This design was run with modified .lib files in place of the original ASAP7 PDK's. Gate delays, capacitances and power were changed (see the excerpt below), so these are not the results of the original ASAP7. The PDK's .lef, .gds and wire RC files are unchanged.

[config.mk]
export PLATFORM = asap7
export DESIGN_NAME = forward_bypass_net
export DESIGN_NICKNAME = d
export VERILOG_FILES = /design/src/rtl/forward_bypass_net_pkg.sv /design/src/rtl/forward_bypass_net_select.sv /design/src/rtl/forward_bypass_net.sv
export SDC_FILE = /design/constraint.sdc
export NUM_CORES = 1
export LEC_CHECK = 0
export BC_NLDM_LIB_FILES = /design/modified/asap7sc7p5t_AO_RVT_FF_nldm_211120.lib /design/modified/asap7sc7p5t_INVBUF_RVT_FF_nldm_220122.lib /design/modified/asap7sc7p5t_OA_RVT_FF_nldm_211120.lib /design/modified/asap7sc7p5t_SIMPLE_RVT_FF_nldm_211120.lib /design/modified/asap7sc7p5t_SEQ_RVT_FF_nldm_220123.lib
export BUFFER_PORTS_ARGS = -buffer_cell BUFx2_ASAP7_75t_R
export CORE_AREA = 1.5 1.5 20 16.5
export CORNER = BC
export DETAILED_ROUTE_END_ITERATION = 6
export DIE_AREA = 0 0 21.5 18
export PLACE_DENSITY = 0.73
export SLEW_MARGIN = 20
export SYNTH_ARGS = -nofsm -noshare
export SYNTH_HDL_FRONTEND = slang
export SYNTH_SLANG_ARGS = --single-unit
[constraint.sdc]
# times in ps, capacitances in fF
create_clock -name clk -period 430 [get_ports clk]
set_input_delay 86 -clock clk [delete_from_list [all_inputs] [get_ports clk]]
set_output_delay 86 -clock clk [all_outputs]
set_load 1 [all_outputs]
[src/rtl/forward_bypass_net_pkg.sv]
// Shared select encoding, writeback history entry type and select-width helper
// for the operand forwarding network.
package forward_pkg;

    localparam int XLEN = 32;

    localparam int SEL_RF    = 0;
    localparam int SEL_EXMEM = 1;
    localparam int SEL_MEMWB = 2;
    localparam int SEL_HIST0 = 3;

    typedef struct packed {
        logic            valid;
        logic [4:0]      rd;
        logic [XLEN-1:0] data;
    } wb_entry_t;

    function automatic int sel_width(input int depth);
        return $clog2(depth + 3);
    endfunction

endpackage

[src/rtl/forward_bypass_net_select.sv]
// Single-port priority resolver: EX/MEM > MEM/WB > youngest history > register file.
// Purely combinational; x0 always resolves to zero from the register file.
module forward_select
    import forward_pkg::*;
#(
    parameter int XLEN  = 32,
    parameter int DEPTH = 2,
    parameter int SEL_W = 3
) (
    input  logic [4:0]                 rs_addr,
    input  logic                       exmem_vld,
    input  logic [4:0]                 exmem_rd,
    input  logic [XLEN-1:0]            exmem_data,
    input  logic                       memwb_vld,
    input  logic [4:0]                 memwb_rd,
    input  logic [XLEN-1:0]            memwb_data,
    input  logic [DEPTH-1:0]           hist_vld,
    input  logic [DEPTH-1:0][4:0]      hist_rd,
    input  logic [DEPTH-1:0][XLEN-1:0] hist_data,
    input  logic [XLEN-1:0]            rf_data,
    output logic [XLEN-1:0]            data,
    output logic [SEL_W-1:0]           sel
);

    // Walk from lowest to highest priority so the youngest match overrides.
    always_comb begin
        data = rf_data;
        sel  = SEL_W'(SEL_RF);
        for (int i = DEPTH - 1; i >= 0; i--) begin
            if (hist_vld[i] && (hist_rd[i] == rs_addr)) begin
                data = hist_data[i];
                sel  = SEL_W'(SEL_HIST0 + i);
            end
        end
        if (memwb_vld && (memwb_rd == rs_addr)) begin
            data = memwb_data;
            sel  = SEL_W'(SEL_MEMWB);
        end
        if (exmem_vld && (exmem_rd == rs_addr)) begin
            data = exmem_data;
            sel  = SEL_W'(SEL_EXMEM);
        end
        if (rs_addr == 5'd0) begin
            data = '0;
            sel  = SEL_W'(SEL_RF);
        end
    end

endmodule

[src/rtl/forward_bypass_net.sv]
// Operand forwarding network: resolves NUM_SRC operands against EX/MEM, MEM/WB and a
// DEPTH-deep retired-writeback history covering block-RAM register file write latency.
module forward_bypass_net
    import forward_pkg::*;
#(
    parameter int XLEN    = 32,
    parameter int NUM_SRC = 2,
    parameter int DEPTH   = 2,
    parameter int CNT_W   = 32,
    localparam int SEL_W  = sel_width(DEPTH)
) (
    input  logic                         clk,
    input  logic                         rst,
    input  logic                         stall,
    input  logic                         flush,
    input  logic                         exmem_we,
    input  logic [4:0]                   exmem_rd,
    input  logic [XLEN-1:0]              exmem_data,
    input  logic                         memwb_we,
    input  logic [4:0]                   memwb_rd,
    input  logic [XLEN-1:0]              memwb_data,
    input  logic [NUM_SRC-1:0][4:0]      rs_addr,
    input  logic [NUM_SRC-1:0][XLEN-1:0] rf_data,
    output logic [NUM_SRC-1:0][XLEN-1:0] fwd_data,
    output logic [NUM_SRC-1:0][SEL_W-1:0] fwd_sel,
    output logic [CNT_W-1:0]             hit_count
);

    localparam int ADD_W = $clog2(NUM_SRC + 1);
    localparam int SUM_W = CNT_W + ADD_W;

    logic [DEPTH-1:0]           hist_vld;
    logic [DEPTH-1:0][4:0]      hist_rd;
    logic [DEPTH-1:0][XLEN-1:0] hist_data;

    logic exmem_vld;
    logic memwb_vld;

    assign exmem_vld = exmem_we && !flush && (exmem_rd != 5'd0);
    assign memwb_vld = memwb_we && (memwb_rd != 5'd0);

    // flush deliberately ignored here: retired writes are architectural.
    always_ff @(posedge clk or posedge rst) begin
        if (rst) begin
            hist_vld <= '0;
            hist_rd  <= '0;
        end else if (!stall) begin
            hist_vld[0] <= memwb_vld;
            hist_rd[0]  <= memwb_rd;
            for (int i = 1; i < DEPTH; i++) begin
                hist_vld[i] <= hist_vld[i-1];
                hist_rd[i]  <= hist_rd[i-1];
            end
        end
    end

    // Data is never observed unless the matching valid bit is set, so it needs no reset.
    always_ff @(posedge clk) begin
        if (!stall) begin
            hist_data[0] <= memwb_data;
            for (int i = 1; i < DEPTH; i++) begin
                hist_data[i] <= hist_data[i-1];
            end
        end
    end

    for (genvar p = 0; p < NUM_SRC; p++) begin : g_port
        forward_select #(
            .XLEN  (XLEN),
            .DEPTH (DEPTH),
            .SEL_W (SEL_W)
        ) u_select (
            .rs_addr    (rs_addr[p]),
            .exmem_vld  (exmem_vld),
            .exmem_rd   (exmem_rd),
            .exmem_data (exmem_data),
            .memwb_vld  (memwb_vld),
            .memwb_rd   (memwb_rd),
            .memwb_data (memwb_data),
            .hist_vld   (hist_vld),
            .hist_rd    (hist_rd),
            .hist_data  (hist_data),
            .rf_data    (rf_data[p]),
            .data       (fwd_data[p]),
            .sel        (fwd_sel[p])
        );
    end

    logic [ADD_W-1:0] hits;
    logic [SUM_W-1:0] cnt_sum;

    always_comb begin
        hits = '0;
        for (int p = 0; p < NUM_SRC; p++) begin
            if (fwd_sel[p] != SEL_W'(SEL_RF)) begin
                hits = hits + ADD_W'(1);
            end
        end
        cnt_sum = SUM_W'(hit_count) + SUM_W'(hits);
    end

    always_ff @(posedge clk or posedge rst) begin
        if (rst) begin
            hit_count <= '0;
        end else if (!stall) begin
            hit_count <= (cnt_sum[SUM_W-1:CNT_W] != '0) ? '1 : cnt_sum[CNT_W-1:0];
        end
    end

endmodule

[asap7_excerpts/config.mk]
# From asap7/config.mk (excerpt)
# A value set with ?= is a default, which the design's own settings replace.
export DONT_USE_CELLS          = *x1p*_ASAP7* *xp*_ASAP7*
export DONT_USE_CELLS          += SDF* ICG*
export IO_PLACER_H             ?= M4
export IO_PLACER_V             ?= M5
export MIN_ROUTING_LAYER       ?= M2
export MIN_CLK_ROUTING_LAYER   ?= M4
export MAX_ROUTING_LAYER       ?= M7
[asap7_excerpts/tech.lef]
# From asap7/lef/asap7_tech_1x_201209.lef (excerpt)
LAYER M2
  TYPE ROUTING ;
  DIRECTION HORIZONTAL ;
  WIDTH 0.018 ;
  PITCH 0.045 0.036 ;
END M2
LAYER M3
  TYPE ROUTING ;
  DIRECTION VERTICAL ;
  PITCH 0.036 ;
  WIDTH 0.018 ;
END M3
LAYER M4
  TYPE ROUTING ;
  DIRECTION HORIZONTAL ;
  PITCH 0.048 ;
  WIDTH 0.024 ;
END M4
LAYER M5
  TYPE ROUTING ;
  DIRECTION VERTICAL ;
  PITCH 0.048 ;
  WIDTH 0.024 ;
END M5
LAYER M6
  TYPE ROUTING ;
  DIRECTION HORIZONTAL ;
  PITCH 0.064 ;
  WIDTH 0.032 ;
END M6
LAYER M7
  TYPE ROUTING ;
  DIRECTION VERTICAL ;
  PITCH 0.064 ;
  WIDTH 0.032 ;
  TYPE ROUTING ;
  DIRECTION VERTICAL ;
END M7
# From asap7/lef/asap7sc7p5t_28_R_1x_220121a.lef (excerpt)
SITE asap7sc7p5t
  CLASS CORE ;
  SIZE 0.054 BY 0.270 ;
END asap7sc7p5t
[asap7_excerpts/setRC.tcl]
# From asap7/setRC.tcl (excerpt)
# kohm/um and fF/um, for estimates until the routed wires are extracted.
set_layer_rc -layer M2 -resistance 4.62311E-02 -capacitance 1.84542E-01
set_layer_rc -layer M3 -resistance 3.63251E-02 -capacitance 1.53955E-01
set_layer_rc -layer M4 -resistance 2.03083E-02 -capacitance 1.89434E-01
set_layer_rc -layer M5 -resistance 1.93005E-02 -capacitance 1.71593E-01
set_layer_rc -layer M6 -resistance 1.18619E-02 -capacitance 1.76146E-01
set_layer_rc -layer M7 -resistance 1.25311E-02 -capacitance 1.47030E-01
set_wire_rc -signal -resistance 3.23151E-02 -capacitance 1.73323E-01
set_wire_rc -clock -resistance 5.13971E-02 -capacitance 1.44549E-01
[asap7_excerpts/modified/cells.lib]
/* modified .lib: these are not the original PDK's values */
/* An excerpt, not the whole library; the values are the modified ones that the flow read. It holds,
   for a selection of cell families, the type with the most instances after synthesis (run 1). It
   also covers part of the worst setup path after synthesis (run 1). Delay tables are given for some
   arcs of that path, cut to the rows and columns near its slews and loads. Of an arc's conditions,
   only those that set its delay on the path are kept. The other tables are samples, cut to their
   first index points. Units and nominal conditions, the same in each file, are given once. Other
   cells, attributes and tables are omitted. */
/* /design/modified/asap7sc7p5t_AO_RVT_FF_nldm_211120.lib (modified) */
library (asap7sc7p5t_AO_RVT_FF_nldm_211120) {
  delay_model : table_lookup;
  capacitive_load_unit (1,ff);
  leakage_power_unit : "1pW";
  time_unit : "1ps";
  voltage_unit : "1V";
  input_threshold_pct_fall : 50;
  input_threshold_pct_rise : 50;
  nom_voltage : 0.77;
  output_threshold_pct_fall : 50;
  output_threshold_pct_rise : 50;
  slew_lower_threshold_pct_fall : 10;
  slew_lower_threshold_pct_rise : 10;
  slew_upper_threshold_pct_fall : 90;
  slew_upper_threshold_pct_rise : 90;
  lu_table_template (delay_template_7x7_x1) {
    variable_1 : input_net_transition;
    variable_2 : total_output_net_capacitance;
  }
  power_lut_template (power_template_7x7_x1) {
    variable_1 : input_transition_time;
    variable_2 : total_output_net_capacitance;
  }
  cell (AO21x1_ASAP7_75t_R) {
    area : 0.08748;
    leakage_power () {
      value : 121.382;
    }
    pin (Y) {
      direction : output;
      function : "(A1 * A2) + (B)";
      max_capacitance : 46.08;
      internal_power () {
        related_pin : "B";
        when : "(!A1 * !A2)";
        rise_power (power_template_7x7_x1) {
          index_1 ("5, 10, 20");
          index_2 ("0.72, 1.44, 2.88");
          values ( \
            "0.105879, 0.11086, 0.115179", \
            "0.100795, 0.104893, 0.109364", \
            "0.097818, 0.101533, 0.106255" \
          );
        }
      }
    }
    pin (A1) {
      direction : input;
      capacitance : 0.489806;
    }
    pin (A2) {
      direction : input;
      capacitance : 0.500997;
    }
    pin (B) {
      direction : input;
      capacitance : 0.501226;
    }
  }
  cell (AO31x2_ASAP7_75t_R) {
    area : 0.23328;
    pin (Y) {
      direction : output;
      function : "(A1 * A2 * A3) + (B)";
      max_capacitance : 92.16;
      timing () {
        related_pin : "A3";
        timing_sense : positive_unate;
        timing_type : combinational;
        cell_fall (delay_template_7x7_x1) {
          index_1 ("5, 10, 20");
          index_2 ("1.44, 2.88, 5.76");
          values ( \
            "18.541, 21.3177, 26.0476", \
            "20.0545, 22.8207, 27.5594", \
            "22.7872, 25.5662, 30.3066" \
          );
        }
      }
    }
    pin (A1) {
      direction : input;
      capacitance : 0.976922;
    }
    pin (A2) {
      direction : input;
      capacitance : 0.914559;
    }
    pin (A3) {
      direction : input;
      capacitance : 0.906604;
    }
    pin (B) {
      direction : input;
      capacitance : 0.786817;
    }
  }
}
/* /design/modified/asap7sc7p5t_INVBUF_RVT_FF_nldm_220122.lib (modified) */
library (asap7sc7p5t_INVBUF_RVT_FF_nldm_211120) {
  lu_table_template (delay_template_7x7_x1) {
    variable_1 : input_net_transition;
    variable_2 : total_output_net_capacitance;
  }
  cell (BUFx2_ASAP7_75t_R) {
    area : 0.0729;
    leakage_power () {
      value : 128.728;
    }
    pin (Y) {
      direction : output;
      function : "A";
      max_capacitance : 92.16;
    }
    pin (A) {
      direction : input;
      capacitance : 0.525108;
    }
  }
  cell (BUFx6f_ASAP7_75t_R) {
    area : 0.1458;
    pin (Y) {
      direction : output;
      function : "A";
      max_capacitance : 184.32;
      timing () {
        related_pin : "A";
        timing_sense : positive_unate;
        timing_type : combinational;
        cell_rise (delay_template_7x7_x1) {
          index_1 ("5, 10, 20");
          index_2 ("2.88, 5.76");
          values ( \
            "13.4155, 15.454", \
            "15.3062, 17.3344", \
            "18.3485, 20.4001" \
          );
        }
      }
    }
    pin (A) {
      direction : input;
      capacitance : 1.21318;
    }
  }
  cell (INVx1_ASAP7_75t_R) {
    area : 0.04374;
    leakage_power () {
      value : 55.1214;
    }
    pin (Y) {
      direction : output;
      function : "!A";
      max_capacitance : 46.08;
      timing () {
        related_pin : "A";
        timing_sense : negative_unate;
        timing_type : combinational;
        cell_fall (delay_template_7x7_x1) {
          index_1 ("10, 20, 40");
          index_2 ("0.72, 1.44, 2.88");
          values ( \
            "5.08297, 6.82557, 9.77794", \
            "6.3996, 8.73777, 12.3487", \
            "8.04188, 11.1944, 16.0771" \
          );
        }
      }
    }
    pin (A) {
      direction : input;
      capacitance : 0.478601;
    }
  }
}
/* /design/modified/asap7sc7p5t_OA_RVT_FF_nldm_211120.lib (modified) */
library (asap7sc7p5t_OA_RVT_FF_nldm_211120) {
  lu_table_template (delay_template_7x7_x1) {
    variable_1 : input_net_transition;
    variable_2 : total_output_net_capacitance;
  }
  power_lut_template (power_template_7x7_x1) {
    variable_1 : input_transition_time;
    variable_2 : total_output_net_capacitance;
  }
  cell (OA21x2_ASAP7_75t_R) {
    area : 0.10206;
    leakage_power () {
      value : 130.232;
    }
    pin (Y) {
      direction : output;
      function : "(A1 * B) + (A2 * B)";
      max_capacitance : 92.16;
      timing () {
        related_pin : "A1";
        timing_sense : positive_unate;
        timing_type : combinational;
        cell_rise (delay_template_7x7_x1) {
          index_1 ("5, 10");
          index_2 ("1.44, 2.88, 5.76");
          values ( \
            "15.7801, 18.3333, 22.7067", \
            "17.2546, 19.8084, 24.1784" \
          );
        }
      }
      internal_power () {
        related_pin : "B";
        when : "(!A1 * A2)";
        rise_power (power_template_7x7_x1) {
          index_1 ("5, 10");
          index_2 ("1.44, 2.88");
          values ( \
            "0.298485, 0.312298", \
            "0.290374, 0.303271" \
          );
        }
      }
    }
    pin (A1) {
      direction : input;
      capacitance : 0.537971;
    }
    pin (A2) {
      direction : input;
      capacitance : 0.564186;
    }
    pin (B) {
      direction : input;
      capacitance : 0.553599;
    }
  }
}
/* /design/modified/asap7sc7p5t_SIMPLE_RVT_FF_nldm_211120.lib (modified) */
library (asap7sc7p5t_SIMPLE_RVT_FF_nldm_250407) {
  lu_table_template (delay_template_7x7) {
    variable_1 : input_net_transition;
    variable_2 : total_output_net_capacitance;
  }
  cell (AND2x2_ASAP7_75t_R) {
    area : 0.08748;
    cell_leakage_power : 154.448;
    leakage_power () {
      value : 154.448;
    }
    pin (Y) {
      direction : output;
      function : "(A * B)";
      max_capacitance : 92.16;
      timing () {
        related_pin : "A";
        timing_sense : positive_unate;
        timing_type : combinational;
        cell_rise (delay_template_7x7) {
          index_1 ("5, 10");
          index_2 ("1.44, 2.88, 5.76");
          values ( \
            "18.6179, 21.8059, 27.3051", \
            "19.8606, 23.0455, 28.5375" \
          );
        }
      }
    }
    pin (A) {
      direction : input;
      capacitance : 0.508974;
    }
    pin (B) {
      direction : input;
      capacitance : 0.51931;
    }
  }
  cell (FAx1_ASAP7_75t_R) {
    area : 0.20412;
    cell_leakage_power : 171.607;
    leakage_power () {
      value : 171.607;
    }
    pin (CON) {
      direction : output;
      function : "(!A * !B) + (!A * !CI) + (!B * !CI)";
      max_capacitance : 46.08;
      timing () {
        related_pin : "CI";
        timing_sense : negative_unate;
        timing_type : combinational;
        when : "(!A * B)";
        cell_rise (delay_template_7x7) {
          index_1 ("5, 10, 20, 40");
          index_2 ("0.72, 1.44");
          values ( \
            "12.1273, 15.6213", \
            "13.4102, 16.9268", \
            "16.1837, 19.6845", \
            "20.7338, 24.9908" \
          );
        }
      }
    }
    pin (SN) {
      direction : output;
      function : "(A * B * !CI) + (A * !B * CI) + (!A * B * CI) + (!A * !B * !CI)";
      max_capacitance : 46.08;
    }
    pin (A) {
      direction : input;
      capacitance : 1.79809;
    }
    pin (B) {
      direction : input;
      capacitance : 1.97294;
    }
    pin (CI) {
      direction : input;
      capacitance : 1.45314;
    }
  }
  cell (NAND2x1_ASAP7_75t_R) {
    area : 0.08748;
    cell_leakage_power : 140.204;
    leakage_power () {
      value : 140.204;
    }
    pin (Y) {
      direction : output;
      function : "(!A) + (!B)";
      max_capacitance : 46.08;
      timing () {
        related_pin : "A";
        timing_sense : negative_unate;
        timing_type : combinational;
        cell_rise (delay_template_7x7) {
          index_1 ("5, 10, 20");
          index_2 ("0.72, 1.44, 2.88");
          values ( \
            "8.14269, 10.2451, 14.3318", \
            "9.86368, 11.9786, 16.0931", \
            "12.909, 15.4254, 19.7022" \
          );
        }
      }
    }
    pin (A) {
      direction : input;
      capacitance : 1.02503;
    }
    pin (B) {
      direction : input;
      capacitance : 1.02652;
    }
  }
  cell (NOR2x1_ASAP7_75t_R) {
    area : 0.08748;
    cell_leakage_power : 89.4522;
    leakage_power () {
      value : 89.4522;
    }
    pin (Y) {
      direction : output;
      function : "(!A * !B)";
      max_capacitance : 46.08;
      timing () {
        related_pin : "A";
        timing_sense : negative_unate;
        timing_type : combinational;
        cell_rise (delay_template_7x7) {
          index_1 ("5, 10");
          index_2 ("0.72, 1.44, 2.88");
          values ( \
            "7.75681, 9.91643, 14.1404", \
            "9.1501, 11.3786, 15.6237" \
          );
        }
      }
    }
    pin (A) {
      direction : input;
      capacitance : 0.860658;
    }
    pin (B) {
      direction : input;
      capacitance : 0.87231;
    }
  }
  cell (OR2x2_ASAP7_75t_R) {
    area : 0.08748;
    pin (Y) {
      direction : output;
      function : "(A) + (B)";
      max_capacitance : 92.16;
      timing () {
        related_pin : "A";
        timing_sense : positive_unate;
        timing_type : combinational;
        cell_fall (delay_template_7x7) {
          index_1 ("5, 10");
          index_2 ("1.44, 2.88");
          values ( \
            "18.2822, 20.985", \
            "19.5867, 22.2873" \
          );
        }
      }
      timing () {
        related_pin : "B";
        timing_sense : positive_unate;
        timing_type : combinational;
        cell_rise (delay_template_7x7) {
          index_1 ("5, 10");
          index_2 ("1.44, 2.88, 5.76");
          values ( \
            "14.8755, 17.4606, 22.0151", \
            "16.5473, 19.1275, 23.6875" \
          );
        }
      }
    }
    pin (A) {
      direction : input;
      capacitance : 0.407624;
    }
    pin (B) {
      direction : input;
      capacitance : 0.40615;
    }
  }
  cell (OR3x1_ASAP7_75t_R) {
    area : 0.08748;
    cell_leakage_power : 80.8154;
    leakage_power () {
      value : 80.8154;
    }
    pin (Y) {
      direction : output;
      function : "(A) + (B) + (C)";
      max_capacitance : 46.08;
    }
    pin (A) {
      direction : input;
      capacitance : 0.464123;
    }
    pin (B) {
      direction : input;
      capacitance : 0.435363;
    }
    pin (C) {
      direction : input;
      capacitance : 0.45885;
    }
  }
  cell (TIEHIx1_ASAP7_75t_R) {
    area : 0.04374;
    cell_leakage_power : 0.951331;
    leakage_power () {
      value : 0.951331;
    }
    pin (H) {
      direction : output;
      function : "1";
    }
  }
  cell (XNOR2x1_ASAP7_75t_R) {
    area : 0.17496;
    pin (Y) {
      direction : output;
      function : "(A * B) + (!A * !B)";
      max_capacitance : 46.08;
      timing () {
        related_pin : "B";
        timing_sense : non_unate;
        timing_type : combinational;
        cell_rise (delay_template_7x7) {
          index_1 ("5, 10, 20");
          index_2 ("0.72, 1.44");
          values ( \
            "5.54227, 6.97814", \
            "6.43614, 7.86324", \
            "7.7572, 9.42309" \
          );
        }
      }
    }
    pin (A) {
      direction : input;
      capacitance : 1.61397;
    }
    pin (B) {
      direction : input;
      capacitance : 1.63127;
    }
  }
  cell (XNOR2x2_ASAP7_75t_R) {
    area : 0.16038;
    cell_leakage_power : 152.821;
    leakage_power () {
      value : 152.821;
    }
    pin (Y) {
      direction : output;
      function : "(A * B) + (!A * !B)";
      max_capacitance : 92.16;
    }
    pin (A) {
      direction : input;
      capacitance : 1.03895;
    }
    pin (B) {
      direction : input;
      capacitance : 0.973766;
    }
  }
}
/* /design/modified/asap7sc7p5t_SEQ_RVT_FF_nldm_220123.lib (modified) */
library (asap7sc7p5t_SEQ_RVT_FF_nldm_220123) {
  lu_table_template (delay_template_7x7) {
    variable_1 : input_net_transition;
    variable_2 : total_output_net_capacitance;
  }
  power_lut_template (passive_power_template_7x1) {
    variable_1 : input_transition_time;
  }
  cell (DFFHQNx1_ASAP7_75t_R) {
    area : 0.2916;
    leakage_power () {
      value : 308.931;
    }
    pin (QN) {
      direction : output;
      function : "IQN";
      max_capacitance : 46.08;
      timing () {
        related_pin : "CLK";
        timing_sense : non_unate;
        timing_type : rising_edge;
        cell_rise (delay_template_7x7) {
          index_1 ("5, 10, 20");
          index_2 ("0.72, 1.44, 2.88");
          values ( \
            "28.3541, 31.1524, 35.7276", \
            "29.6754, 32.4402, 37.0206", \
            "31.829, 34.629, 39.2034" \
          );
        }
      }
    }
    pin (CLK) {
      direction : input;
      capacitance : 0.391508;
      internal_power () {
        when : "(!D * !QN)";
        fall_power (passive_power_template_7x1) {
          index_1 ("5, 10, 20");
          values ( \
            "0.927021, 0.919538, 0.912879" \
          );
        }
      }
    }
    pin (D) {
      direction : input;
      capacitance : 0.466012;
    }
    ff (IQN,IQNN) {
      clocked_on : "CLK";
      next_state : "!D";
    }
  }
}
(results with the modified .lib)
---- Yosys cells after proc, flatten, opt, wreduce, memory -nomap -nowiden ----
Index checks and enable logic that the tools add are counted.
word-level totals
  flip-flop bits (word level) ............. 108
  input bits .............................. 154
  output and inout bits ................... 102
  word-level logic and storage cells ...... 58
cells by class
  $add $sub $neg .......................... 2
  equal/unequal tests ..................... 8
  muxes and demuxes ....................... 23
  reductions and logical operators ........ 19
operators by type and width
  operator                                                        count
  32-bit two-way mux                                              11
  5-bit equality test                                             8
  32-bit by 2-bit adder with 33-bit output                        1
  3-bit two-way mux                                               10
  1-bit logical AND                                               11
  5-bit logical NOT                                               2
  5-bit nonzero test                                              2
  3-bit nonzero test                                              2
  2-bit by 1-bit adder with 2-bit output (second input constant)  1
  2-bit two-way mux                                               1
  2-bit nonzero test                                              1
  1-bit logical NOT                                               1
  1-bit two-way mux                                               1

---- Longest topological paths before layout ----
Gate-level depths: netlist (run 1).
  depth in word-level cells ............... 14
  mapped depth ............................ 17
  gate-level depth less buffers ........... 12

---- Modules after synthesis ----
From an unflattened synthesis (run 1), not the netlist that was laid out.
second synthesis, totals
  cells, all modules ...................... 1197
  area, all modules ....................... 152.507 um^2
by module, submodules not included
  module              times used  cells an instance  area an instance (um^2)  sequential area each (um^2)
  forward_select      2           322                39.993                   0.000
  forward_bypass_net  1           553                72.521                   35.342

---- Least setup slack after synthesis (run 1) ----
Ideal clock, no wire load.
  kind .................................... input port to flip-flop
  from .................................... in rs_addr[7] (netlist name)
  to ...................................... reg hit_count[27]
  setup time .............................. 12.2 ps
  arrival ................................. 427.8 ps
  data required time ...................... 417.8 ps
  slack ................................... -10.0 ps
  cell stages on the path ................. 17
  buffers on the path ..................... 5
  path through ............................ BUFx2 AO21x1 OR4x1 OR2x2 BUFx3 AO31x2 FAx1 INVx1 OR4x1 BUFx6f OR3x1 BUFx6f OR2x6 OR5x1 XNOR2x1 OR2x2 BUFx6f
between the ends
  longest elaborated chain between the ends .. 12
  elaborated cells on any way between the ends .. 19
  classes of those cells .................. add/sub (1); eq/ne (4); mux (7); reduce/logical (7)
ends and longest elaborated chain
  what                                          RTL line                         RTL
  start: declaration                            forward_bypass_net.sv:22         input logic [NUM_SRC-1:0][4:0] rs_addr,
  5-bit equality test                           forward_bypass_net_select.sv:30  if (hist_vld[i] && (hist_rd[i] == rs_addr)) begin
  1-bit logical AND                             forward_bypass_net_select.sv:30
  3-bit two-way mux (2 in a row)                forward_bypass_net_select.sv:30
  3-bit two-way mux                             forward_bypass_net_select.sv:35  if (memwb_vld && (memwb_rd == rs_addr)) begin
  3-bit two-way mux                             forward_bypass_net_select.sv:39  if (exmem_vld && (exmem_rd == rs_addr)) begin
  3-bit two-way mux (*)                         forward_bypass_net_select.sv:43  if (rs_addr == 5'd0) begin
  3-bit nonzero test (*)                        forward_bypass_net.sv:95         if (fwd_sel[p] != SEL_W'(SEL_RF)) begin
  2-bit two-way mux (*)                         forward_bypass_net.sv:95
  32-bit by 2-bit adder with 33-bit output (*)  forward_bypass_net.sv:99         cnt_sum = SUM_W'(hit_count) + SUM_W'(hits);
  2-bit nonzero test                            forward_bypass_net.sv:106        hit_count <= (cnt_sum[SUM_W-1:CNT_W] != '0) ? '1 : cnt_sum[CNT_W-1:0];
  32-bit two-way mux (*)                        forward_bypass_net.sv:106
  end signal: assignment                        forward_bypass_net.sv:106
  end: declaration                              forward_bypass_net.sv:26         output logic [CNT_W-1:0] hit_count
Every way passes the cells marked *; elsewhere a longest branch is shown, timed or not.
A chain may end at the register's enable or synchronous reset.

---- Cells and area after synthesis (run 1), for the excerpt's cell types ----
instances and area
  library cell                   count  total area (um^2)
  AO21x1                         144    12.597
  BUFx2                          120    8.748
  OA21x2                         102    10.410
  INVx1                          79     3.455
  NOR2x1                         69     6.036
  DFFHQNx1                       64     18.662
  XNOR2x2                        45     7.217
  NAND2x1                        44     3.849
  AND2x2                         40     3.499
  OR3x1                          26     2.274
  OR2x2                          24     2.100
  BUFx6f                         3      0.437
  AO31x2                         2      0.467
  FAx1                           1      0.204
  XNOR2x1                        1      0.175
  TIEHIx1                        1      0.044
  types not in the excerpt (21)  224    40.547
  all cells                      989    120.722

---- Slew, load and delay along the worst setup path after synthesis (run 1) ----
Ideal clock, no wire load.
launch
  kind .................................... input port to flip-flop
  input arrival ........................... 86.0 ps
arcs
  library cell  arc      edge in and out  slew at the input (ps)  load capacitance (fF)  cell delay (ps)
  BUFx2         A->Y     fall->fall       0.0                     5.18                   20.4
  AO21x1        A2->Y    fall->fall       19.0                    0.47                   20.4
  OR4x1         A->Y     fall->fall       7.9                     0.41                   23.2
  OR2x2         A->Y     fall->fall       9.1                     1.68                   19.8
  BUFx3         A->Y     fall->fall       9.5                     7.46                   23.2
  AO31x2        A3->Y    fall->fall       18.6                    2.40                   24.3
  FAx1          CI->CON  fall->rise       11.8                    0.48                   12.7
  INVx1         A->Y     rise->fall       22.3                    2.37                   11.5
  OR4x1         B->Y     fall->fall       14.3                    1.21                   30.3
  BUFx6f        A->Y     fall->fall       13.9                    4.02                   18.3
  OR3x1         B->Y     fall->fall       8.4                     1.21                   23.8
  BUFx6f        A->Y     fall->fall       12.4                    5.31                   18.6
  OR2x6         A->Y     fall->fall       9.6                     2.15                   20.9
  OR5x1         D->Y     fall->fall       8.1                     1.63                   39.0
  XNOR2x1       B->Y     fall->rise       18.1                    0.41                   6.8
  OR2x2         B->Y     rise->rise       8.3                     1.21                   15.6
  BUFx6f        A->Y     rise->rise       8.8                     0.47                   13.1
end of the path
  arrival ................................. 427.8 ps
  data required time ...................... 417.8 ps
  slack ................................... -10.0 ps

(results with the modified .lib)
==> flow_summary_export.csv, run 1 <==
group,metric,value,unit
synthesis,syn_inst,989,
power,sw_frac_of_total,23.9,%
die,dieArea,387,µm²
flow_run,maxCapViolCount,0,
die,coreArea,274,µm²
synthesis,ys_ff_latch,108,
detailed_routing,m3_length,1.44,mm
clocking,clock_latency,63,ps
sta,fin_tns_setup,0,ps
grt,grt_max_degree,120,
synthesis,synth_comb_area_leader,"compound AO/OA/AOI/OAI gates",
final_layout,area_growth,16.2,%
worst_setup_path,cp_max_fo,65,
synthesis,synthAdderAreaFrac,0.278,%
sta,max_freq,2.33,GHz
sta,slew_viol_final,0,
die,start_util,44.0,%
power,seqPwrFrac,44.2,%
power,power.clock.fraction,22.7,%
grt,overflow,0,
detailed_routing,vias,10200,
sta,fin_worst_skew,6.99,ps
detailed_routing,routed_wirelength,3.33,mm
die,ioPinCount,256,
synthesis,synth_area_leader_cell,"DFFHQNx1",
synthesis,ys_warn_count,1,
detailed_routing,wl_m4,417,µm
clocking,cts_setup_buffers,0,
final_layout,diodes,0,
detailed_routing,drtIter0Drc,301,
clocking,htreeDepth,3,
final_layout,nFillCells,1488,
synthesis,synth_simple_gate_area_share,19.3,%
die,dieHeight,18,µm
sta,setup_viol,0,
sta,maxSlewHeadroom,39.2,%
worst_setup_path,crit_path_start_kind,"input port",
power,fin_total_pwr,0.00128,W
detailed_routing,drc,0,
synthesis,synth_compound_area_share,33.2,%
synthesis,synthFlopType,"DFFHQNx1",
place,gp_congestion,0.572,
detailed_routing,dr.pass1.iters,4,
status,status,"complete, no violations",
detailed_routing,drt-vias-per-instance,7.81,
detailed_routing,wl_m2,1.29,mm
clocking,cts.sinks,108,
worst_setup_path,setup.worst_path.end_class,"primary output",
power,p_leak,126,nW
synthesis,synth-xor-area-share,7.05,%
place,dp_slack,10.9,ps
detailed_routing,routedWlPerCell,2.55,µm
sta,min_period,430,ps
power,internal_power,0.000971,W
clocking,cts_tree,"built",
worst_setup_path,r2r_setup_slack,68,ps
synthesis,seq_area_frac_synth,29.3,%
worst_setup_path,critical_path_class,"in2out",
clocking,cts_buffer_depth,2,
synthesis,synth_top_area_share,15.5,%
synthesis,synth_cell_types,37,
synthesis,netlist_area,121,µm²
place,port_buffers,255,
sta,worst_pin_slew,195,ps
sta,hold_violations,0,
detailed_routing,drtAntennaViolNets,0,
clocking,cts_buffers,9,
worst_setup_path,max_stage_delay,37,ps
die,die_x,21.5,µm
final_layout,layout_commonest_cell,"BUFx2",
final_layout,seqCellArea,35.3,µm²
worst_setup_path,crit_chain,"BUFx2, AO21x1, OR4x1, OR2x2, BUFx24, AO21x1, AO222x2, OA21x2, BUFx2",
synthesis,synth.area.top_cells,"DFFHQNx1 15%, DFFASRHQNx1 14%, AO21x1 10%",
worst_setup_path,slowest_stage,"AO222x2",
clocking,cts.clk_slew.worst_paths,29,ps
final_layout,multiInputGateArea,72.2,µm²
power,power_density,9100,mW/mm²
clocking,clockRootBuffer,"BUFx4",
final_layout,final_core_utilization,51.1,%
synthesis,async_reset_ff_share,40.7,%
worst_setup_path,worstPathRequired,344,ps
grt,grt_pass1_wl,4.94,mm
worst_setup_path,arrival,344,ps
power,irDropWorstVdd,0.00335,V
grt,grtUsageTotal,10.0,%
worst_hold_path,hold_class,"reg2reg",
sta,period_share,100,%
synthesis,synth.avg_cell_area,0.122,µm²
final_layout,mostFrequentLayoutCells,"254 x BUFx2, 144 x AO21x1, 102 x OA21x2",
power,p_comb_share,33.1,%
die,placementRows,55,
grt,grt_pass1_vias,9163,
sta,setup_slack,0.180,ps
final_layout,drive_above_1_share,48.9,%
final_layout,fin_nets,1346,
sta,rsz0062_at_grt,"no",
place,hpwlAfterDp,2.44,mm
power,p_sw,0.000306,W
[power groups by stage]
| stage | clock [W] | sequential (W) | combinational, W |
|---|---|---|---|
| final | 0.000290 | 0.000564 | 0.000422 |
| after global routing | 0.000303 | 0.000568 | 0.000440 |
| after CTS | 0.000294 | 0.000564 | 0.000423 |
| after detailed placement | 0 | 0.000579 | 0.000422 |
| after global placement | 0 | 0.000578 | 0.000420 |
| after floorplan | 0 | 0.000571 | 0.000315 |
[state kept, by name, indices dropped and copies added, names as in the netlist]
register / flops
hist_rd: 10
hit_count: 32
hist_vld: 2
hist_data: 64
[through the flow]
stage | std cells | hold WS (ps) | cell area [µm²]
finish | 1306 | 33.5 | 140
global route | 1306 | 35.1 | 140
CTS | 1306 | 33.7 | 140
detailed placement | 1290 | 32.9 | 137
global placement | 1290 | 32.7 | 137
floorplan | 1032 | 31.3 | 123
[worst paths after layout]
| kind | cells past startpoint | end | startpoint |
|---|---|---|---|
| worst max register to register | 12 | hit_count[30] | hist_rd[2] |
| worst min register to register | 1 | hit_count[31] | hit_count[31] |
| min in group asynchronous | 2 | hit_count[8] | rst |
| worst min-delay path | 1 | hit_count[31] | hit_count[31] |
| max in group asynchronous | 2 | hist_rd[9] | rst |
| worst max-delay path | 9 | fwd_data[54] | rs_addr[7] |
[cell type report]
type / instances / share of cell area (%)
Timing Repair Buffer: 277 / 15.2
Tap cell: 110 / 2.29
Inverter: 79 / 2.46
Clock inverter: 5 / 0.821
Sequential cell: 108 / 25.2
Clock buffer: 11 / 1.20
Multi-Input combinational cell: 672 / 51.5
Tie cell: 44 / 1.37
[cell families after synthesis]
| kind of cell | count (synthesis) |
|---|---|
| AO/OA/AOI/OAI | 366 |
| XOR/XNOR | 53 |
| adder cells (fa/ha/maj) | 2 |
| buffers and inverters | 208 |
| flip-flops | 108 |
| other | 1 |
| AND/OR/NAND/NOR | 251 |
[synthesized netlist by cell type, drive strengths merged, types with 2 or more instances]
master	number
NAND2	44
INV	79
XNOR2	46
AND2	42
OA21	102
OR3	26
OAI21	7
BUF	129
AO222	28
AND3	3
OR5	9
AO221	36
XOR2	7
OR2	25
AO21	144
OR4	23
OA211	36
DFFHQN	64
AND4	3
NOR2	71
AOI21	6
DFFASRHQN	44
AOI22	4
AND5	5
AO31	2
[repair_timing]
item | 4_1_cts | 5_1_grt
resized for setup | 0 | 1
hold buffers | 0 | 0
endpoints found under the setup margin | 0 | 8
[critical path, delay by kind of cell]
kind,cells,cell delay [ps]
AND/OR/NAND/NOR,2,47
AO/OA/AOI/OAI,4,114
buffers and inverters,3,69
[metal layers]
layer  GRT usage, %  share of wire [%]  vias to the layer above
M7                0                  0                        -
M6                0                  0                        0
M5             3.53                5.6                        0
M4             3.10                 13                      163
M3             18.4                 43                      789
M2             24.2                 39                     5440
M1                -                  -                     3807
Note: power is estimated with default switching activity, not from simulation.
==> run 2, diff against run 1 <==
Settings changed: CORE_AREA 1.5 1.5 20 16.5 to 1.5 1.5 19.2 15.9, DIE_AREA 0 0 21.5 18 to 0 0 20.7 17.4, PLACE_DENSITY 0.73 to 0.78, TNS_END_PERCENT set to 100.
(results with the modified .lib)
==> run 2 against run 1 <==
Register-to-register slack gained 6 ps. Routed wire length is 2.4% higher. Largest cell class unchanged. Highest routed layer unchanged. Clock-buffer cell count unchanged.
==> flow_summary_export.csv, run 2 (synthesis results as in run 1) <==
group,metric,value,unit
sta,maxSlewHeadroom,39.8,%
die,coreArea,248,µm²
clocking,htreeDepth,3,
sta,min_period,427,ps
final_layout,largest-register,"hist_data",
worst_setup_path,crit_chain,"BUFx2, AO21x1, OR4x1, OR2x2, BUFx10, AO21x1, AO222x2, OA21x2, BUFx2",
final_layout,diodes,0,
final_layout,drive_above_1_share,49.3,%
worst_setup_path,worst-path-stages,9,
worst_setup_path,critical_path_class,"in2out",
worst_setup_path,max_stage_delay,38,ps
sta,setup_viol,0,
detailed_routing,drtAntennaViolNets,0,
die,die_x,20.7,µm
worst_setup_path,reg2reg_depth,12,
flow_run,maxCapViolCount,0,
detailed_routing,drc,0,
detailed_routing,wl_m2,1.18,mm
die,dieHeight,17.4,µm
die,start_util,48.7,%
worst_setup_path,cp_max_fo,51,
die,placementRows,52,
die,ioPinCount,256,
worst_setup_path,crit_start,"rs_addr[7]",
worst_setup_path,setup.worst_path.end_class,"primary output",
clocking,ctsHoldBuffers,0,
clocking,clockRootBuffer,"BUFx4",
clocking,cts.sinks,108,
detailed_routing,routedWlPerCell,2.61,µm
worst_setup_path,endpoint,"fwd_data[42]",
worst_setup_path,r2r_setup_slack,74,ps
worst_setup_path,r2r_end,"hit_count[30]",
sta,slew_viol_final,0,
place,hpwlAfterDp,2.46,mm
final_layout,layout_commonest_cell,"BUFx2",
clocking,cts_buffer_depth,2,
sta,fin_tns_setup,0,ps
power,power_density,8960,mW/mm²
sta,rsz0062_at_grt,"yes",
detailed_routing,routed_wirelength,3.41,mm
final_layout,largest_register_ffs,64,
grt,grt_pass1_wl,5.05,mm
detailed_routing,drtIter0Drc,348,
detailed_routing,drt-vias-per-instance,7.97,
worst_hold_path,hold_class,"reg2reg",
clocking,cts_buffers,9,
place,gp_congestion,0.564,
worst_setup_path,slowest_stage,"AO222x2",
grt,grtUsageTotal,11.0,%
grt,grt_pass1_vias,9256,
status,status,"complete, no violations",
worst_setup_path,crit_buf_inv,3,
grt,grt_max_degree,66,
worst_setup_path,arrival,341,ps
sta,hold_violations,0,
worst_setup_path,crit_path_start_kind,"input port",
sta,period_share,99.4,%
place,port_buffers,255,
clocking,clock_latency,62,ps
worst_hold_path,hp-start,"hit_count[31]",
clocking,cts_tree,"built",
detailed_routing,wl_m4,543,µm
final_layout,mostFrequentLayoutCells,"254 x BUFx2, 144 x AO21x1, 102 x OA21x2",
final_layout,final_core_utilization,56.6,%
final_layout,reg_top3,"hist_data (64), hit_count (32), hist_rd (10)",
sta,max_freq,2.34,GHz
sta,fin_worst_skew,5.72,ps
power,irDropWorstVdd,0.00283,V
grt,overflow,0,
worst_setup_path,timing.critical_path.max_delay_family,"compound AO/OA/AOI/OAI gates",
worst_setup_path,r2r_start,"hist_rd[5]",
worst_setup_path,worstPathRequired,344,ps
detailed_routing,vias,10400,
die,dieArea,360,µm²
sta,worst_pin_slew,192,ps
detailed_routing,m3_length,1.51,mm
detailed_routing,dr.pass1.iters,5,
power,p_leak,126,nW
clocking,cts.clk_slew.worst_paths,25,ps
final_layout,fin_nets,1352,
final_layout,area_growth,16.1,%
-- run 2: cell count changes in the layout (fill, tap and decap cells not counted), sizes merged --
cell	delta
INV	+1
CKINVDC	-1
BUF	+6
-- run 2: through the flow --
step	hold slack [ps]	worst slack [ps]	cell area [µm²]	total power, W	instances
floorplan	31.3	0.161	123	0.000886	1032
global placement	32.7	12.4	138	0.000998	1288
CTS	33.4	14.4	140	0.00125	1304
finish	33.9	2.79	140	0.00126	1306
detailed placement	32.9	11.9	138	0.00100	1288
global route	35.2	-1.12	140	0.00129	1306
-- run 2: layer usage --
layer	part of all wire (%)	vias to the layer above	global-route usage, %
M1	-	3819	-
M2	35	5423	26.2
M3	44	993	20.5
M4	16	174	3.64
M5	5.2	0	3.37
M6	0	0	0
M7	0	-	0
-- run 2: area by class of cell --
cell class,count,area (µm²)
Fill cell,1362,108
Multi-Input combinational cell,672,72.2
Sequential cell,108,35.3
Timing Repair Buffer,283,21.9
Inverter,79,3.46
Tap cell,104,3.03
Tie cell,44,1.92
Clock buffer,11,1.46
Clock inverter,5,0.948
-- run 2: what timing repair did --
action	4_1_cts	5_1_grt
setup buffers	0	2
resized for setup	0	1
setup endpoints to repair	0	25
-- run 2: where the power goes --
| group | switching [W] | internal, W |
|---|---|---|
| combinational | 0.000141 | 0.000284 |
| clock | 0.000118 | 0.000149 |
| sequential | 0.0000482 | 0.000516 |
-- run 2: worst min-delay path by stage --
stage,to,slack (ps),cells after the start
2_1_floorplan,hit_count[31],31,1
3_3_place_gp,hit_count[31],33,1
3_5_place_dp,hit_count[31],33,1
4_1_cts,hit_count[31],33,1
5_1_grt,hit_count[31],35,1
6_report,hit_count[31],34,1
==> run 3, diff against run 2 <==
Settings changed: CELL_PAD_IN_SITES_DETAIL_PLACEMENT set to 0, CELL_PAD_IN_SITES_GLOBAL_PLACEMENT set to 1, CORE_AREA 1.5 1.5 19.2 15.9 to 1.5 1.5 21.6 17.8, DIE_AREA 0 0 20.7 17.4 to 0 0 23.1 19.3, PLACE_DENSITY 0.78 to not set, PLACE_DENSITY_LB_ADDON set to 0.1.
(results with the modified .lib)
==> run 3 against run 2 <==
Register-to-register slack worse by 4 ps. Largest power group unchanged. Non-clock buffer count rose by 2. Sequential share of layout area rose by 0.13 points. Die area grew 24%. Critical endpoint is now fwd_data[48].
==> flow_summary_export.csv, run 3 (synthesis results as in run 1) <==
group,metric,value,unit
status,status,"complete, no violations",
final_layout,largest_register_ffs,64,
grt,grt_max_degree,120,
clocking,cts_buffer_depth,2,
worst_setup_path,r2r_start,"hist_rd[8]",
final_layout,layout.cells.non_filler,1322,
detailed_routing,drtIter0Drc,268,
grt,grtUsageTotal,9.75,%
place,hpwlAfterDp,2.65,mm
place,placed_cell_area,138,µm²
power,power_density,8580,mW/mm²
sta,hold_violations,0,
sta,maxSlewHeadroom,27.4,%
final_layout,nFillCells,1761,
grt,overflow,0,
worst_setup_path,setup.worst_path.end_class,"primary output",
sta,worst_pin_slew,232,ps
final_layout,drive_above_1_share,49.2,%
die,start_util,37.7,%
detailed_routing,drt-vias-per-instance,7.82,
power,seqPwrFrac,47.2,%
worst_setup_path,reg2reg_depth,14,
clocking,clockRootBuffer,"BUFx4",
worst_setup_path,r2r_setup_slack,70,ps
clocking,ctsHoldBuffers,0,
detailed_routing,drtAntennaViolNets,0,
worst_hold_path,hold_end,"hit_count[31]",
final_layout,fin_nets,1354,
power,p_leak,124,nW
detailed_routing,dr.pass1.iters,4,
flow_run,maxCapViolCount,0,
final_layout,layout_commonest_cell,"BUFx2",
detailed_routing,routedWlPerCell,2.84,µm
die,coreArea,320,µm²
power,p_comb_share,35.7,%
worst_setup_path,slowest_stage,"DFFASRHQNx1",
clocking,clock_latency,60,ps
worst_setup_path,cp_max_fo,42,
sta,slew_viol_final,0,
die,placementRows,59,
clocking,cts.clk_slew.worst_paths,23,ps
final_layout,largest-register,"hist_data",
die,die_x,23.1,µm
detailed_routing,drc,0,
worst_setup_path,arrival,335,ps
final_layout,area_growth,15.5,%
worst_setup_path,timing.critical_path.max_delay_family,"compound AO/OA/AOI/OAI gates",
worst_setup_path,crit_start,"hist_rd[8]",
sta,max_freq,2.37,GHz
place,port_buffers,255,
sta,setup_slack,8.88,ps
sta,fin_worst_skew,4.30,ps
grt,grt_pass1_vias,9159,
clocking,cts_buffers,9,
worst_setup_path,crit_buf_inv,3,
power,sw_frac_of_total,24.8,%
die,dieArea,446,µm²
worst_hold_path,hp-start,"hit_count[31]",
grt,grt_pass1_wl,5.42,mm
final_layout,final_area,139,µm²
worst_setup_path,critical_path_class,"reg2out",
worst_setup_path,worstPathRequired,344,ps
power,fin_total_pwr,0.00120,W
detailed_routing,routed_wirelength,3.75,mm
power,power.clock.fraction,17.1,%
clocking,cts.sinks,108,
worst_setup_path,crit_path_start_kind,"flip-flop",
final_layout,reg_top3,"hist_data (64), hit_count (32), hist_rd (10)",
place,gp_congestion,0.570,
sta,min_period,421,ps
sta,period_share,97.9,%
power,internal_power,0.000900,W
worst_hold_path,whs_path_depth,1,
sta,rsz0062_at_grt,"yes",
sta,setup_viol,0,
worst_setup_path,max_stage_delay,45,ps
power,p_sw,0.000297,W
final_layout,mostFrequentLayoutCells,"254 x BUFx2, 144 x AO21x1, 102 x OA21x2",
worst_setup_path,r2r_end,"hit_count[29]",
worst_hold_path,hold_class,"reg2reg",
final_layout,diodes,0,
detailed_routing,vias,10300,
power,irDropWorstVdd,0.00264,V
clocking,cts_tree,"built",
place,dp_slack,12.7,ps
die,ioPinCount,256,
die,dieHeight,19.3,µm
worst_setup_path,crit_chain,"BUFx3, XNOR2x2, OR4x1, OR2x2, BUFx6f, AO21x1, AO222x2, OA21x2, BUFx2",
clocking,htreeDepth,3,
place,dp_cells,1302,
## run 3: cell count changes in the layout (fill, tap and decap cells not counted), sizes merged
| cell | previous run | this run |
|---|---|---|
| BUF | 294 | 296 |
| CKINVDC | 2 | 0 |
| INV | 82 | 84 |
## run 3: area by class of cell
cell class              count  area [µm²]  area share [%]
multi-input cells         672        72.2            51.8
flip-flops and latches    108        35.3            25.3
repair buffers            285        21.7            15.6
inverters                  79        3.46            2.48
well taps                 118        3.44            2.47
tie cells                  44        1.92            1.38
clock buffers              11        1.12           0.805
clock inverters             5       0.321           0.230
## run 3: metrics by stage
step / TNS, ps / utilization, % / hold WS, ps
after CTS: 0 / 43.4 / 35.4
after global placement: 0 / 43.0 / 34.2
after global routing: -6.97 / 43.6 / 37.0
after detailed placement: 0 / 43.0 / 34.3
after floorplan: 0 / - / 31.3
final: 0 / 43.6 / 34.5
## run 3: worst max path at each step
stage	slack [ps]	cells after the start	endpoint
after floorplan	0.2	17	hit_count[27]
after global placement	14	9	fwd_data[1]
after detailed placement	13	9	fwd_data[28]
after CTS	12	9	fwd_data[28]
after global routing	-1	9	fwd_data[48]
final	9	9	fwd_data[48]
## run 3: repair_timing
| action | CTS | global route |
|---|---|---|
| setup buffers | 0 | 4 |
| resized for setup | 0 | 2 |
| setup endpoints to repair | 0 | 7 |
## run 3: power groups by stage
stage	sequential [W]	clock, W	combinational (W)
2_1_floorplan	0.000571	0	0.000315
3_3_place_gp	0.000580	0	0.000424
3_5_place_dp	0.000580	0	0.000424
4_1_cts	0.000565	0.000210	0.000425
5_1_grt	0.000569	0.000219	0.000447
6_report	0.000565	0.000205	0.000427
## run 3: layer usage
| layer | GRT usage [%] | part of all wire (%) | vias up | routed length (µm) |
|---|---|---|---|---|
| M5 | 4.76 | 8.2 | 0 | 308 |
| M7 | 0 | 0 | - | 0 |
| M1 | - | - | 3822 | - |
| M4 | 3.59 | 11 | 177 | 398 |
| M6 | 0 | 0 | 0 | 0 |
| M3 | 15.7 | 39 | 732 | 1450 |
| M2 | 24.4 | 42 | 5613 | 1600 |
